[src/rtl/bcd_mmss_timer_pkg.sv]
// Shared types and helpers for the BCD minutes:seconds timer.
// Digit type, digit moduli and the clamp used by the preset path.
package timer_pkg;

  typedef logic [3:0] bcd_t;

  localparam int unsigned MOD_ONES = 10;
  localparam int unsigned MOD_TENS = 6;

  function automatic bcd_t bcd_clamp(input bcd_t val, input bcd_t max_val);
    return (val > max_val) ? max_val : val;
  endfunction

endpackage

[src/rtl/bcd_mmss_timer_if.sv]
// Control/preset/display bundle between the timer and its user.
// The master drives controls and presets; the slave (timer) drives digits and flags.
interface bcd_mmss_timer_if;
  import timer_pkg::*;

  logic en;
  logic up_dn;
  logic clr;
  logic load;
  bcd_t ld0, ld1, ld2, ld3;
  bcd_t time0, time1, time2, time3;
  logic done;
  logic wrap;

  modport master (
    output en, up_dn, clr, load, ld0, ld1, ld2, ld3,
    input  time0, time1, time2, time3, done, wrap
  );

  modport slave (
    input  en, up_dn, clr, load, ld0, ld1, ld2, ld3,
    output time0, time1, time2, time3, done, wrap
  );

endinterface

[src/rtl/bcd_mmss_timer_digit.sv]
// One BCD digit cell of modulus MOD with clear, preset, increment and decrement.
// carry/borrow flag the step that wraps this digit, feeding the next cell.
module bcd_digit
  import timer_pkg::*;
#(
  parameter int unsigned MOD = MOD_ONES
) (
  input  logic clk_1hz,
  input  logic rst,
  input  logic inc,
  input  logic dec,
  input  logic clr,
  input  logic ld,
  input  bcd_t ld_val,
  output bcd_t digit,
  output logic carry,
  output logic borrow
);

  localparam bcd_t TOP = bcd_t'(MOD - 1);

  bcd_t digit_q, digit_d;

  always_comb begin
    // NOTE: default assignment first so every path drives digit_d and no latch is inferred.
    digit_d = digit_q;
    if (clr)      digit_d = '0;
    else if (ld)  digit_d = ld_val;
    else if (inc) digit_d = (digit_q == TOP) ? '0 : digit_q + 4'd1;
    else if (dec) digit_d = (digit_q == '0) ? TOP : digit_q - 4'd1;
  end

  always_ff @(posedge clk_1hz) begin
    // NOTE: non-blocking so every register samples pre-edge values of the others.
    if (rst) digit_q <= '0;
    else     digit_q <= digit_d;
  end

  assign digit  = digit_q;
  assign carry  = inc && (digit_q == TOP);
  assign borrow = dec && (digit_q == '0);

endmodule

[src/rtl/bcd_mmss_timer.sv]
// BCD mm:ss timer driven by a 1 Hz clock: up/down count, preset, clear,
// configurable minute limit with wrap or saturate, done level and wrap pulse.
module bcd_mmss_timer
  import timer_pkg::*;
#(
  parameter int unsigned MIN_LIMIT = 29,
  parameter bit          WRAP      = 1'b1
) (
  input logic              clk_1hz,
  input logic              rst,
  bcd_mmss_timer_if.slave  bus
);

  localparam bcd_t LIM_TENS = bcd_t'(MIN_LIMIT / 10);
  localparam bcd_t LIM_ONES = bcd_t'(MIN_LIMIT % 10);
  localparam bcd_t MAX_ONES = bcd_t'(MOD_ONES - 1);
  localparam bcd_t MAX_TENS = bcd_t'(MOD_TENS - 1);

  bcd_t q0, q1, q2, q3;
  logic c0, c1, c2, c3;
  logic b0, b1, b2, b3;
  logic unused_msd;

  bcd_t ld_c0, ld_c1, ld_c2, ld_c3;
  logic [6:0] ld_min;

  logic count, at_limit, at_zero, at_one;
  logic up_step, dn_step, wrap_now, sat_now, zero_now, dig_clr;
  logic done_q, done_d, wrap_q, wrap_d;

  // Digits clamp individually first; the combined minutes then clamp to the limit.
  always_comb begin
    ld_c0  = bcd_clamp(bus.ld0, MAX_ONES);
    ld_c1  = bcd_clamp(bus.ld1, MAX_TENS);
    ld_c2  = bcd_clamp(bus.ld2, MAX_ONES);
    ld_c3  = bcd_clamp(bus.ld3, MAX_ONES);
    ld_min = 7'(ld_c3) * 7'd10 + 7'(ld_c2);
    if (ld_min > 7'(MIN_LIMIT)) begin
      ld_c3 = LIM_TENS;
      ld_c2 = LIM_ONES;
    end
  end

  assign count    = bus.en && !done_q && !bus.clr && !bus.load;
  assign at_limit = (q3 == LIM_TENS) && (q2 == LIM_ONES) && (q1 == MAX_TENS) && (q0 == MAX_ONES);
  assign at_zero  = ({q3, q2, q1, q0} == 16'h0000);
  assign at_one   = ({q3, q2, q1, q0} == 16'h0001);

  assign up_step  = count &&  bus.up_dn && !at_limit;
  assign dn_step  = count && !bus.up_dn && !at_zero;
  assign wrap_now = count &&  bus.up_dn &&  at_limit &&  WRAP;
  assign sat_now  = count &&  bus.up_dn &&  at_limit && !WRAP;
  assign zero_now = count && !bus.up_dn && (at_zero || at_one);
  assign dig_clr  = bus.clr || wrap_now;

  bcd_digit #(.MOD(MOD_ONES)) u_sec_ones (
    .clk_1hz(clk_1hz), .rst(rst), .inc(up_step), .dec(dn_step), .clr(dig_clr),
    .ld(bus.load), .ld_val(ld_c0), .digit(q0), .carry(c0), .borrow(b0)
  );

  bcd_digit #(.MOD(MOD_TENS)) u_sec_tens (
    .clk_1hz(clk_1hz), .rst(rst), .inc(c0), .dec(b0), .clr(dig_clr),
    .ld(bus.load), .ld_val(ld_c1), .digit(q1), .carry(c1), .borrow(b1)
  );

  bcd_digit #(.MOD(MOD_ONES)) u_min_ones (
    .clk_1hz(clk_1hz), .rst(rst), .inc(c1), .dec(b1), .clr(dig_clr),
    .ld(bus.load), .ld_val(ld_c2), .digit(q2), .carry(c2), .borrow(b2)
  );

  bcd_digit #(.MOD(MOD_ONES)) u_min_tens (
    .clk_1hz(clk_1hz), .rst(rst), .inc(c2), .dec(b2), .clr(dig_clr),
    .ld(bus.load), .ld_val(ld_c3), .digit(q3), .carry(c3), .borrow(b3)
  );

  // The limit compare stops the count before minutes tens could ever wrap.
  assign unused_msd = c3 | b3;

  always_comb begin
    done_d = done_q;
    if (bus.clr || bus.load)     done_d = 1'b0;
    else if (sat_now || zero_now) done_d = 1'b1;
    wrap_d = wrap_now;
  end

  always_ff @(posedge clk_1hz) begin
    if (rst) begin
      done_q <= 1'b0;
      wrap_q <= 1'b0;
    end else begin
      done_q <= done_d;
      wrap_q <= wrap_d;
    end
  end

  assign bus.time0 = q0;
  assign bus.time1 = q1;
  assign bus.time2 = q2;
  assign bus.time3 = q3;
  assign bus.done  = done_q;
  assign bus.wrap  = wrap_q;

endmodule

[src/flat_wrapper.sv]
// flat-port wrapper written by rule: the top's interface ports become plain ports
module bcd_mmss_timer_flat import timer_pkg::*;
#(
  parameter int unsigned MIN_LIMIT = 29,
  parameter bit          WRAP      = 1'b1
)
  (clk_1hz, rst, bus_en, bus_up_dn, bus_clr, bus_load, bus_ld0, bus_ld1, bus_ld2, bus_ld3, bus_time0, bus_time1, bus_time2, bus_time3, bus_done, bus_wrap);
  bcd_mmss_timer_if bus_i ();
  input logic clk_1hz;
  input logic rst;
  input wire logic [$bits(bus_i.en)-1:0] bus_en;
  input wire logic [$bits(bus_i.up_dn)-1:0] bus_up_dn;
  input wire logic [$bits(bus_i.clr)-1:0] bus_clr;
  input wire logic [$bits(bus_i.load)-1:0] bus_load;
  input wire logic [$bits(bus_i.ld0)-1:0] bus_ld0;
  input wire logic [$bits(bus_i.ld1)-1:0] bus_ld1;
  input wire logic [$bits(bus_i.ld2)-1:0] bus_ld2;
  input wire logic [$bits(bus_i.ld3)-1:0] bus_ld3;
  output wire logic [$bits(bus_i.time0)-1:0] bus_time0;
  output wire logic [$bits(bus_i.time1)-1:0] bus_time1;
  output wire logic [$bits(bus_i.time2)-1:0] bus_time2;
  output wire logic [$bits(bus_i.time3)-1:0] bus_time3;
  output wire logic [$bits(bus_i.done)-1:0] bus_done;
  output wire logic [$bits(bus_i.wrap)-1:0] bus_wrap;
  assign bus_i.en = bus_en;
  assign bus_i.up_dn = bus_up_dn;
  assign bus_i.clr = bus_clr;
  assign bus_i.load = bus_load;
  assign bus_i.ld0 = bus_ld0;
  assign bus_i.ld1 = bus_ld1;
  assign bus_i.ld2 = bus_ld2;
  assign bus_i.ld3 = bus_ld3;
  assign bus_time0 = bus_i.time0;
  assign bus_time1 = bus_i.time1;
  assign bus_time2 = bus_i.time2;
  assign bus_time3 = bus_i.time3;
  assign bus_done = bus_i.done;
  assign bus_wrap = bus_i.wrap;
  bcd_mmss_timer #(.MIN_LIMIT(MIN_LIMIT), .WRAP(WRAP)) u_core (.clk_1hz(clk_1hz), .rst(rst), .bus(bus_i));
endmodule
[config.mk]
export PLATFORM = ihp-sg13g2
export DESIGN_NAME = bcd_mmss_timer_flat
export DESIGN_NICKNAME = d
export VERILOG_FILES = /design/src/rtl/bcd_mmss_timer_pkg.sv /design/src/rtl/bcd_mmss_timer_if.sv /design/src/rtl/bcd_mmss_timer_digit.sv /design/src/rtl/bcd_mmss_timer.sv /design/src/flat_wrapper.sv
export SDC_FILE = /design/constraint.sdc
export NUM_CORES = 1
export LEC_CHECK = 0
export ABC_AREA = 0
export BUFFER_PORTS_ARGS = -buffer_cell sg13g2_buf_1
export CAP_MARGIN = 20
export CELL_PAD_IN_SITES_DETAIL_PLACEMENT = 2
export CELL_PAD_IN_SITES_GLOBAL_PLACEMENT = 2
export CORE_MARGIN = 24
export CORE_UTILIZATION = 38
export DETAILED_ROUTE_END_ITERATION = 6
export GPL_ROUTABILITY_DRIVEN = 0
export PLACE_DENSITY_LB_ADDON = 0.1
export SYNTH_ARGS = -nofsm -noshare
export SYNTH_HDL_FRONTEND = slang
export SYNTH_HIERARCHICAL = 1
export SYNTH_SLANG_ARGS = --single-unit
[constraint.sdc]
create_clock -name clk_1hz -period 5.95 [get_ports clk_1hz]
set_clock_uncertainty 0.1 [all_clocks]
set_input_delay 1.19 -clock clk_1hz [delete_from_list [all_inputs] [get_ports clk_1hz]]
set_output_delay 1.19 -clock clk_1hz [all_outputs]
set_load 0.02 [all_outputs]
======== Word-level counts from Yosys, hierarchy flattened ========
Index checks and enable logic that the tools add are counted.
Widths: inputs -> output; s select.
storage, ports and cells
  logic and storage cells ................. 91
  flip-flop bits (word level) ............. 18
operators by class
  magnitude comparators ................... 5
  multiply operators ...................... 1
  mux-type cells .......................... 26
  add/sub/neg operators ................... 9
  equality and inequality tests ........... 6
  reduce and logical (&&, ||, !) cells .... 38
operators with widths
  kind                 count
  $mux 4               26
  $logic_and 1x1->1    18
  $add 4x1->4 const B  4
  $eq 16x1->1 const B  1
  $logic_not 16->1     1
  $logic_not 4->1      4
  $sub 4x1->4 const B  4
  $eq 4x4->1 const B   3
  $gt 4x4->1 const B   3
  $reduce_bool 3->1    4
  $add 7x4->7          1
  $gt 7x5->1 const B   1
  $logic_not 1->1      6
  $mul 4x3->6 const B  1
  $eq 4x2->1 const B   1
  $eq 4x3->1 const B   1
  $gt 4x3->1 const B   1
  $reduce_or 2->1      2
  $logic_or 1x1->1     3

======== Depth between registers and ports, before layout ========
Gate-level depths: netlist of the first run.
  depth after elaboration ................. 12
  depth in mapped cells ................... 18
  gate-level depth less buffers ........... 14

======== Hierarchy ========
The synthesis of the first run kept the hierarchy.
by module, submodules not included
  module                             cells an instance  area each (um^2)  instances  sequential area each (um^2)
  bcd_digit (u_core.u_min_ones ...)  58                 774.7             3          196.0
  bcd_digit (u_core.u_sec_tens)      46                 653.1             1          196.0
  bcd_mmss_timer                     51                 555.2             1          98.0

======== Least setup slack after synthesis of the first run ========
Ideal clock, no wire load.
  kind .................................... input -> register
  start point ............................. in bus_clr
  end point ............................... reg u_core.u_min_tens.digit_q[2], in the netlist u_core/u_min_tens/digit[2]
  setup slack ............................. 2.514 ns
  data arrival time ....................... 3.220 ns
  path buffers ............................ 4
  stages on the path ...................... 18
  required time ........................... 5.733 ns
  cell sequence ........................... or2_1 > nor3_1 > nand2_1 > nor2b_1 > buf_4 > nand2_1 > nor4_1 > buf_8 > nand3_1 > nor3_1 > buf_4 > nand2_1 > nor4_1 > buf_4 > a21oi_1 > or4_1 > o21ai_1 > a21o_1
between the ends
  longest elaborated chain between the ends .. 10
  elaborated cells on any way between the ends .. 19
  classes of those cells .................. 2 x mux; 17 x reduce/logical
RTL lines
  what                                 RTL line                    source
  start, declared                      flat_wrapper.sv:13          input wire logic [$bits(bus_i.clr)-1:0] bus_clr;
  $logic_not 1->1 (*)                  bcd_mmss_timer.sv:44        assign count = bus.en && !done_q && !bus.clr && !bus.load;
  $logic_and 1x1->1 (*) (2 in series)  bcd_mmss_timer.sv:44
  $logic_and 1x1->1 (*) (2 in series)  bcd_mmss_timer.sv:49        assign up_step = count && bus.up_dn && !at_limit;
  net u_core.up_step                   bcd_mmss_timer.sv:28        logic up_step, dn_step, wrap_now, sat_now, zero_now, dig_clr;
  $logic_and 1x1->1 (*)                bcd_mmss_timer_digit.sv:40  assign carry = inc && (digit_q == TOP);
  net u_core.c0                        bcd_mmss_timer.sv:20        logic c0, c1, c2, c3;
  $logic_and 1x1->1 (*)                bcd_mmss_timer_digit.sv:40
  net u_core.c1                        bcd_mmss_timer.sv:20
  $logic_and 1x1->1 (*)                bcd_mmss_timer_digit.sv:40
  net u_core.c2                        bcd_mmss_timer.sv:20
  $mux 4                               bcd_mmss_timer_digit.sv:29  else if (inc) digit_d = (digit_q == TOP) ? '0 : digit_q + 4'd1;
  $mux 4                               bcd_mmss_timer_digit.sv:28  else if (ld) digit_d = ld_val;
  end signal, assigned                 bcd_mmss_timer_digit.sv:36  else digit_q <= digit_d;
  end, declared                        bcd_mmss_timer_digit.sv:22  bcd_t digit_q, digit_d;
The timed path passes the listed nets; every way through them passes the cells marked *.
A chain may end at the register's enable or synchronous reset.

======== Final worst setup path of the first run ========
Same ends and word-level chain as after synthesis.

==> results.py, run 1 <==
metrics = {
    "critical_path": {
        "crit_type": "input pin to flip-flop",
        "cp.required_ns": 5.93,
        "cp_max_fo": 7,
        "r2r_cells": 14,
        "r2r-end": "u_core/u_min_tens/digit[2]$_SDFFE_PP0P_",
        "cp-start-kind": "input pin",
        "crit_path_end_kind": "flip-flop",
        "r2r_start": "u_core/u_min_ones/digit[2]$_SDFFE_PP0P_",
        "arrival_ns": 3.71,
        "rrSetupSlack_ns": 3.10,
    },
    "routing": {
        "dr_total_vias": 2004,
        "drtIter0Drc": 112,
        "route.detailed.drc": 0,
        "metal2Wirelength_mm": 5.03,
        "wl_metal4_microns": 20,
        "vias_per_cell": 5.91,
        "antenna_left": 0,
        "routedWlPerCell_microns": 26.6,
        "wl_mm": 9.01,
        "wl_metal3_mm": 3.97,
        "dr.pass1.iters": 4,
    },
    "grt": {
        "grt_max_degree": 9,
        "grt.overflow.total": 0,
        "antenna_found_initial": 0,
        "grt_usage": 0.0588,
        "grt_pass1_wl_mm": 14.2,
        "grt_pass1_vias": 2187,
    },
    "floorplanning": {
        "taps": 0,
        "row_count": 24,
        "die_area_sq_um": 20800,
        "floorplan.initialDensity": 0.403,
        "die-width_microns": 144,
        "dieHeight_microns": 144,
        "core-area_sq_um": 8710,
        "pin_count": 40,
    },
    "placed_design": {
        "place_ws_ns": 2.08,
        "dp_hpwl_mm": 7.35,
        "io_buffers": 39,
    },
    "cells_and_area": {
        "fill_cells": 652,
        "antenna_cells": 0,
        "fin_nets": 361,
        "syn2layout_area_growth_pct": 7.55,
        "drive_gt1_frac": 0.0383,
        "post-route-util": 0.433,
    },
    "timing": {
        "drv_slew": 0,
        "fin_setup_tns_ns": 0,
        "relSlewSlack": 0.842,
        "min_period_ns": 3.72,
        "clock.fmax_mhz": 269,
        "rsz0062_at_grt": "no",
        "fin_crit_sh": 0.626,
        "hold_viol_final": 0,
        "tightest_slew_ns": 0.397,
        "holdWs_ns": 0.222,
        "setup_slack_ns": 2.23,
        "report.final.setup_viol": 0,
        "fanout_violations": 0,
    },
    "clocking": {
        "cts_sinks": 18,
        "insertion_delay_ns": 0.19,
        "cts_tree": "done",
        "cts_root_buffer": "buf_4",
        "cts_made_buffers": 5,
        "htree_levels": 2,
        "clockBufferDepth": 2,
        "post-cts-setup-buffer-count": 0,
        "hold_buffers": 0,
        "ctsResizeCount": 0,
        "path_clk_slew_ns": 0.05,
    },
    "power_and_ir_drop": {
        "power_leakage_nw": 303,
        "cellPowerDensity_nw_per_um2": 75.3,
        "total_power_uw": 284,
        "ir_drop_mv": 0.437,
    },
    "yosys": {
        "synth_area_per_cell_sq_um": 13.1,
        "netlist_instances": 268,
        "synth_area_sq_um": 3510,
        "yosysWarnings": 8,
    },
    "worst_hold_path": {
        "min-delay-start": "u_core/bus.done$_SDFFE_PP0P_",
        "hold_class": "flip-flop to flip-flop",
        "whs_path_depth": 2,
        "hold_path_end": "u_core/bus.done$_SDFFE_PP0P_",
    },
    "run_status": {
        "outcome": "complete, no violations",
    },
    "job": {
        "drv_cap": 0,
    },
}
## routing by layer
metal / GRT usage / vias up / share of wire
Metal1: - / 1067 / -
Metal5: 0 / - / 0
Metal4: 0 / 0 / 0.0022
Metal3: 0.0945 / 6 / 0.44
Metal2: 0.146 / 931 / 0.56
## registers in the layout, indices dropped and copies added (netlist names)
register	count
u_core/u_min_ones/digit	4
u_core/u_min_tens/digit	4
u_core/u_sec_ones/digit	4
u_core/u_sec_tens/digit	4
u_core/bus.done	1
u_core/bus.wrap	1
## final cells by class
type                       count  area (sq um)  area share
multi-input combinational    207          2070       0.549
sequential                    18           882       0.234
timing repair buffer          64           464       0.123
tie                           21           152      0.0404
inverter                      22           120      0.0317
clock buffer                   5          72.6      0.0192
clock inverter                 2          10.9     0.00289
## worst max-delay path, cell delays in order
cell and delay [ns]:
buf_1 0.08, or2_1 0.12, nor3_1 0.13, nand2_1 0.11, nor2b_1 0.20, nand2_1 0.14, nor4_1 0.19, nand3_1 0.12
nor3_1 0.24, nand2_1 0.16, nor4_1 0.32, buf_1 0.22, and4_2 0.21, or4_1 0.10, o21ai_1 0.05, a21o_1 0.12
## layout by cell type (no fill, tap or decap), types with 2 or more instances in the layout
cell type / n
or2_1: 4
a22oi_1: 4
tielo: 3
buf_4: 5
xor2_1: 5
nand3_1: 7
and4_2: 3
and3_1: 3
xnor2_1: 3
buf_1: 64
tiehi: 18
nor4_2: 4
and2_1: 13
a21o_1: 6
nand4_1: 2
inv_1: 24
nand2_1: 16
a221oi_1: 3
nor2b_1: 6
o21ai_1: 36
nand2b_1: 13
a21oi_1: 17
or4_1: 5
nor3_1: 17
nor4_1: 9
nor2_1: 26
dfrbpq_1: 18
## stage by stage
stage	area (sq um)	instances
floorplan	3620	283
detailed placement	3690	332
global placement	3690	332
CTS	3770	339
global route	3770	339
finish	3770	339
## power breakdown
part / internal [mW] / switching (mW)
Sequential: 0.168 / 0.00344
Combinational: 0.0170 / 0.0282
Clock: 0.0320 / 0.0353
## how the worst max path moves through the flow
stage,startpoint,endpoint,slack (ns),cells after the start
after floorplan,bus_clr,u_core/u_min_tens/digit[2]$_SDFFE_PP0P_,2.51,18
after global placement,bus_clr,u_core/u_min_tens/digit[2]$_SDFFE_PP0P_,2.25,16
after detailed placement,bus_clr,u_core/u_min_tens/digit[2]$_SDFFE_PP0P_,2.08,16
after CTS,bus_clr,u_core/u_min_tens/digit[2]$_SDFFE_PP0P_,2.25,16
after global routing,bus_clr,u_core/u_min_tens/digit[2]$_SDFFE_PP0P_,1.97,16
final,bus_clr,u_core/u_min_tens/digit[2]$_SDFFE_PP0P_,2.23,16
Power figures use the tool's default switching activity.
==> inputs of run 2 (changes only) <==
- CORE_UTILIZATION: 38 -> 35
- clock period: 5.95 -> 3.8 ns (I/O delays scaled with it)
==> run 2 against run 1 <==
Against the previous run:
- clock power up 55%
- critical path type unchanged
- first-iteration DRC count fell by 15%
- cell area is 0.38% higher
- highest routed layer unchanged
==> results.py, run 2 (synthesized netlist as in run 1, its figures left out) <==
metrics = {
    "critical_path": {
        "crit_type": "input pin to flip-flop",
        "cp.required_ns": 3.76,
        "cp_max_fo": 8,
        "arrival_ns": 3.37,
        "cp-start-kind": "input pin",
        "r2r_cells": 15,
        "crit_path_end_kind": "flip-flop",
    },
    "clocking": {
        "htree_levels": 2,
        "post-cts-setup-buffer-count": 0,
        "cts_sinks": 18,
        "ctsResizeCount": 0,
        "path_clk_slew_ns": 0.05,
        "cts_tree": "done",
        "cts_root_buffer": "buf_4",
        "insertion_delay_ns": 0.20,
        "cts_made_buffers": 5,
        "clockBufferDepth": 2,
        "hold_buffers": 0,
    },
    "power_and_ir_drop": {
        "ir_drop_mv": 1.55,
        "switching_share": 0.233,
        "p_comb_frac": 0.159,
        "clkPwrFrac": 0.236,
        "cellInternalPower_uw": 339,
        "power_frac_seq": 0.604,
        "switchingPower_uw": 103,
        "power_leakage_nw": 348,
        "cellPowerDensity_nw_per_um2": 117,
    },
    "floorplanning": {
        "taps": 0,
        "die-width_microns": 148,
        "pin_count": 40,
        "floorplan.initialDensity": 0.372,
        "core-area_sq_um": 9430,
        "row_count": 25,
        "die_area_sq_um": 21900,
        "dieHeight_microns": 148,
    },
    "grt": {
        "use_metal2": 0.143,
        "grt_pass1_wl_mm": 14.3,
        "grt_usage": 0.0580,
        "grt-busiest-layer": "Metal2",
        "use_metal3": 0.0941,
        "grt_pass1_vias": 2195,
        "grt.overflow.total": 0,
        "grt_max_degree": 9,
        "use_metal4": 0,
        "antenna_found_initial": 0,
    },
    "timing": {
        "clock.fmax_mhz": 294,
        "drv_slew": 0,
        "fin_setup_tns_ns": 0,
        "relSlewSlack": 0.746,
        "report.final.setup_viol": 0,
        "tightest_slew_ns": 0.636,
        "min_period_ns": 3.40,
        "fanout_violations": 0,
        "rsz0062_at_grt": "no",
        "hold_viol_final": 0,
        "fin_crit_sh": 0.895,
    },
    "cells_and_area": {
        "multi_input_area_sq_um": 2070,
        "fin_nets": 363,
        "antenna_cells": 0,
        "syn2layout_area_growth_pct": 7.97,
        "regArea_sq_um": 882,
        "final_cell_mix": "66 x buf_1, 36 x o21ai_1, 26 x nor2_1",
        "post-route-util": 0.401,
        "fill_cells": 720,
        "final_common_cell": "buf_1",
        "drive_gt1_frac": 0.0381,
    },
    "run_status": {
        "outcome": "complete, no violations",
    },
    "routing": {
        "wl_mm": 9.08,
        "wl_metal3_mm": 4.09,
        "drtIter0Drc": 95,
        "dr.pass1.iters": 6,
        "route.detailed.drc": 0,
        "antenna_left": 0,
        "metal2Wirelength_mm": 4.91,
        "routedWlPerCell_microns": 26.6,
        "wl_metal4_microns": 77,
        "vias_per_cell": 5.86,
        "dr_total_vias": 1999,
    },
    "worst_hold_path": {
        "whs_path_depth": 2,
        "hold_class": "flip-flop to flip-flop",
    },
    "placed_design": {
        "dp_hpwl_mm": 7.39,
        "io_buffers": 39,
    },
    "job": {
        "drv_cap": 0,
    },
}
==> run 2: final timing paths <==
path | end | from | slack (ns)
max | u_core/u_min_tens/digit[3]$_SDFFE_PP0P_ | bus_clr | 0.40
min | u_core/bus.done$_SDFFE_PP0P_ | u_core/bus.done$_SDFFE_PP0P_ | 0.23
min reg2reg | u_core/bus.done$_SDFFE_PP0P_ | u_core/bus.done$_SDFFE_PP0P_ | 0.23
max reg2reg | u_core/u_min_tens/digit[3]$_SDFFE_PP0P_ | u_core/u_min_ones/digit[2]$_SDFFE_PP0P_ | 0.83
==> run 2: metal layers <==
layer / vias up / share of wire
Metal1: 1068 / -
Metal4: 0 / 0.0085
Metal5: - / 0
Metal3: 14 / 0.45
Metal2: 917 / 0.54
==> run 2: worst max-delay path, stage by stage <==
cell and delay [ns]:
buf_1 0.08, or2_1 0.12, nor3_1 0.12, nand2_1 0.10, nor2b_1 0.14, nand2_1 0.12
nor4_1 0.20, nand3_1 0.13, nor3_1 0.10, buf_1 0.15, nand2_1 0.12, nor4_1 0.52
buf_1 0.22, nand2_1 0.09, o21ai_1 0.15, a22oi_1 0.12, a221oi_1 0.14
==> run 2: power by group through the flow <==
stage / Combinational (mW) / Clock (mW) / Sequential, mW
after global routing: 0.0807 / 0.119 / 0.268
after floorplan: 0.0476 / 0 / 0.275
after detailed placement: 0.0710 / 0 / 0.271
final: 0.0706 / 0.105 / 0.268
after global placement: 0.0686 / 0 / 0.271
after CTS: 0.0715 / 0.109 / 0.268
==> run 2: per-stage QoR <==
step                      hold WS [ns]  total power, mW  cells  worst slack (ns)  instance area (sq um)
after detailed placement         0.216            0.342    334             0.211                   3700
after CTS                        0.231            0.448    341             0.399                   3790
after global routing             0.249            0.468    341            0.0886                   3790
after floorplan                  0.249            0.322    283             0.794                   3620
after global placement           0.216            0.340    334             0.461                   3700
final                            0.226            0.443    341             0.397                   3790
==> run 2: cell type report <==
type,instances,share of cell area
Sequential cell,18,0.233
Tie cell,21,0.0402
Inverter,22,0.0316
Multi-Input combinational cell,207,0.547
Timing Repair Buffer,66,0.126
Clock inverter,2,0.00287
Clock buffer,5,0.0192
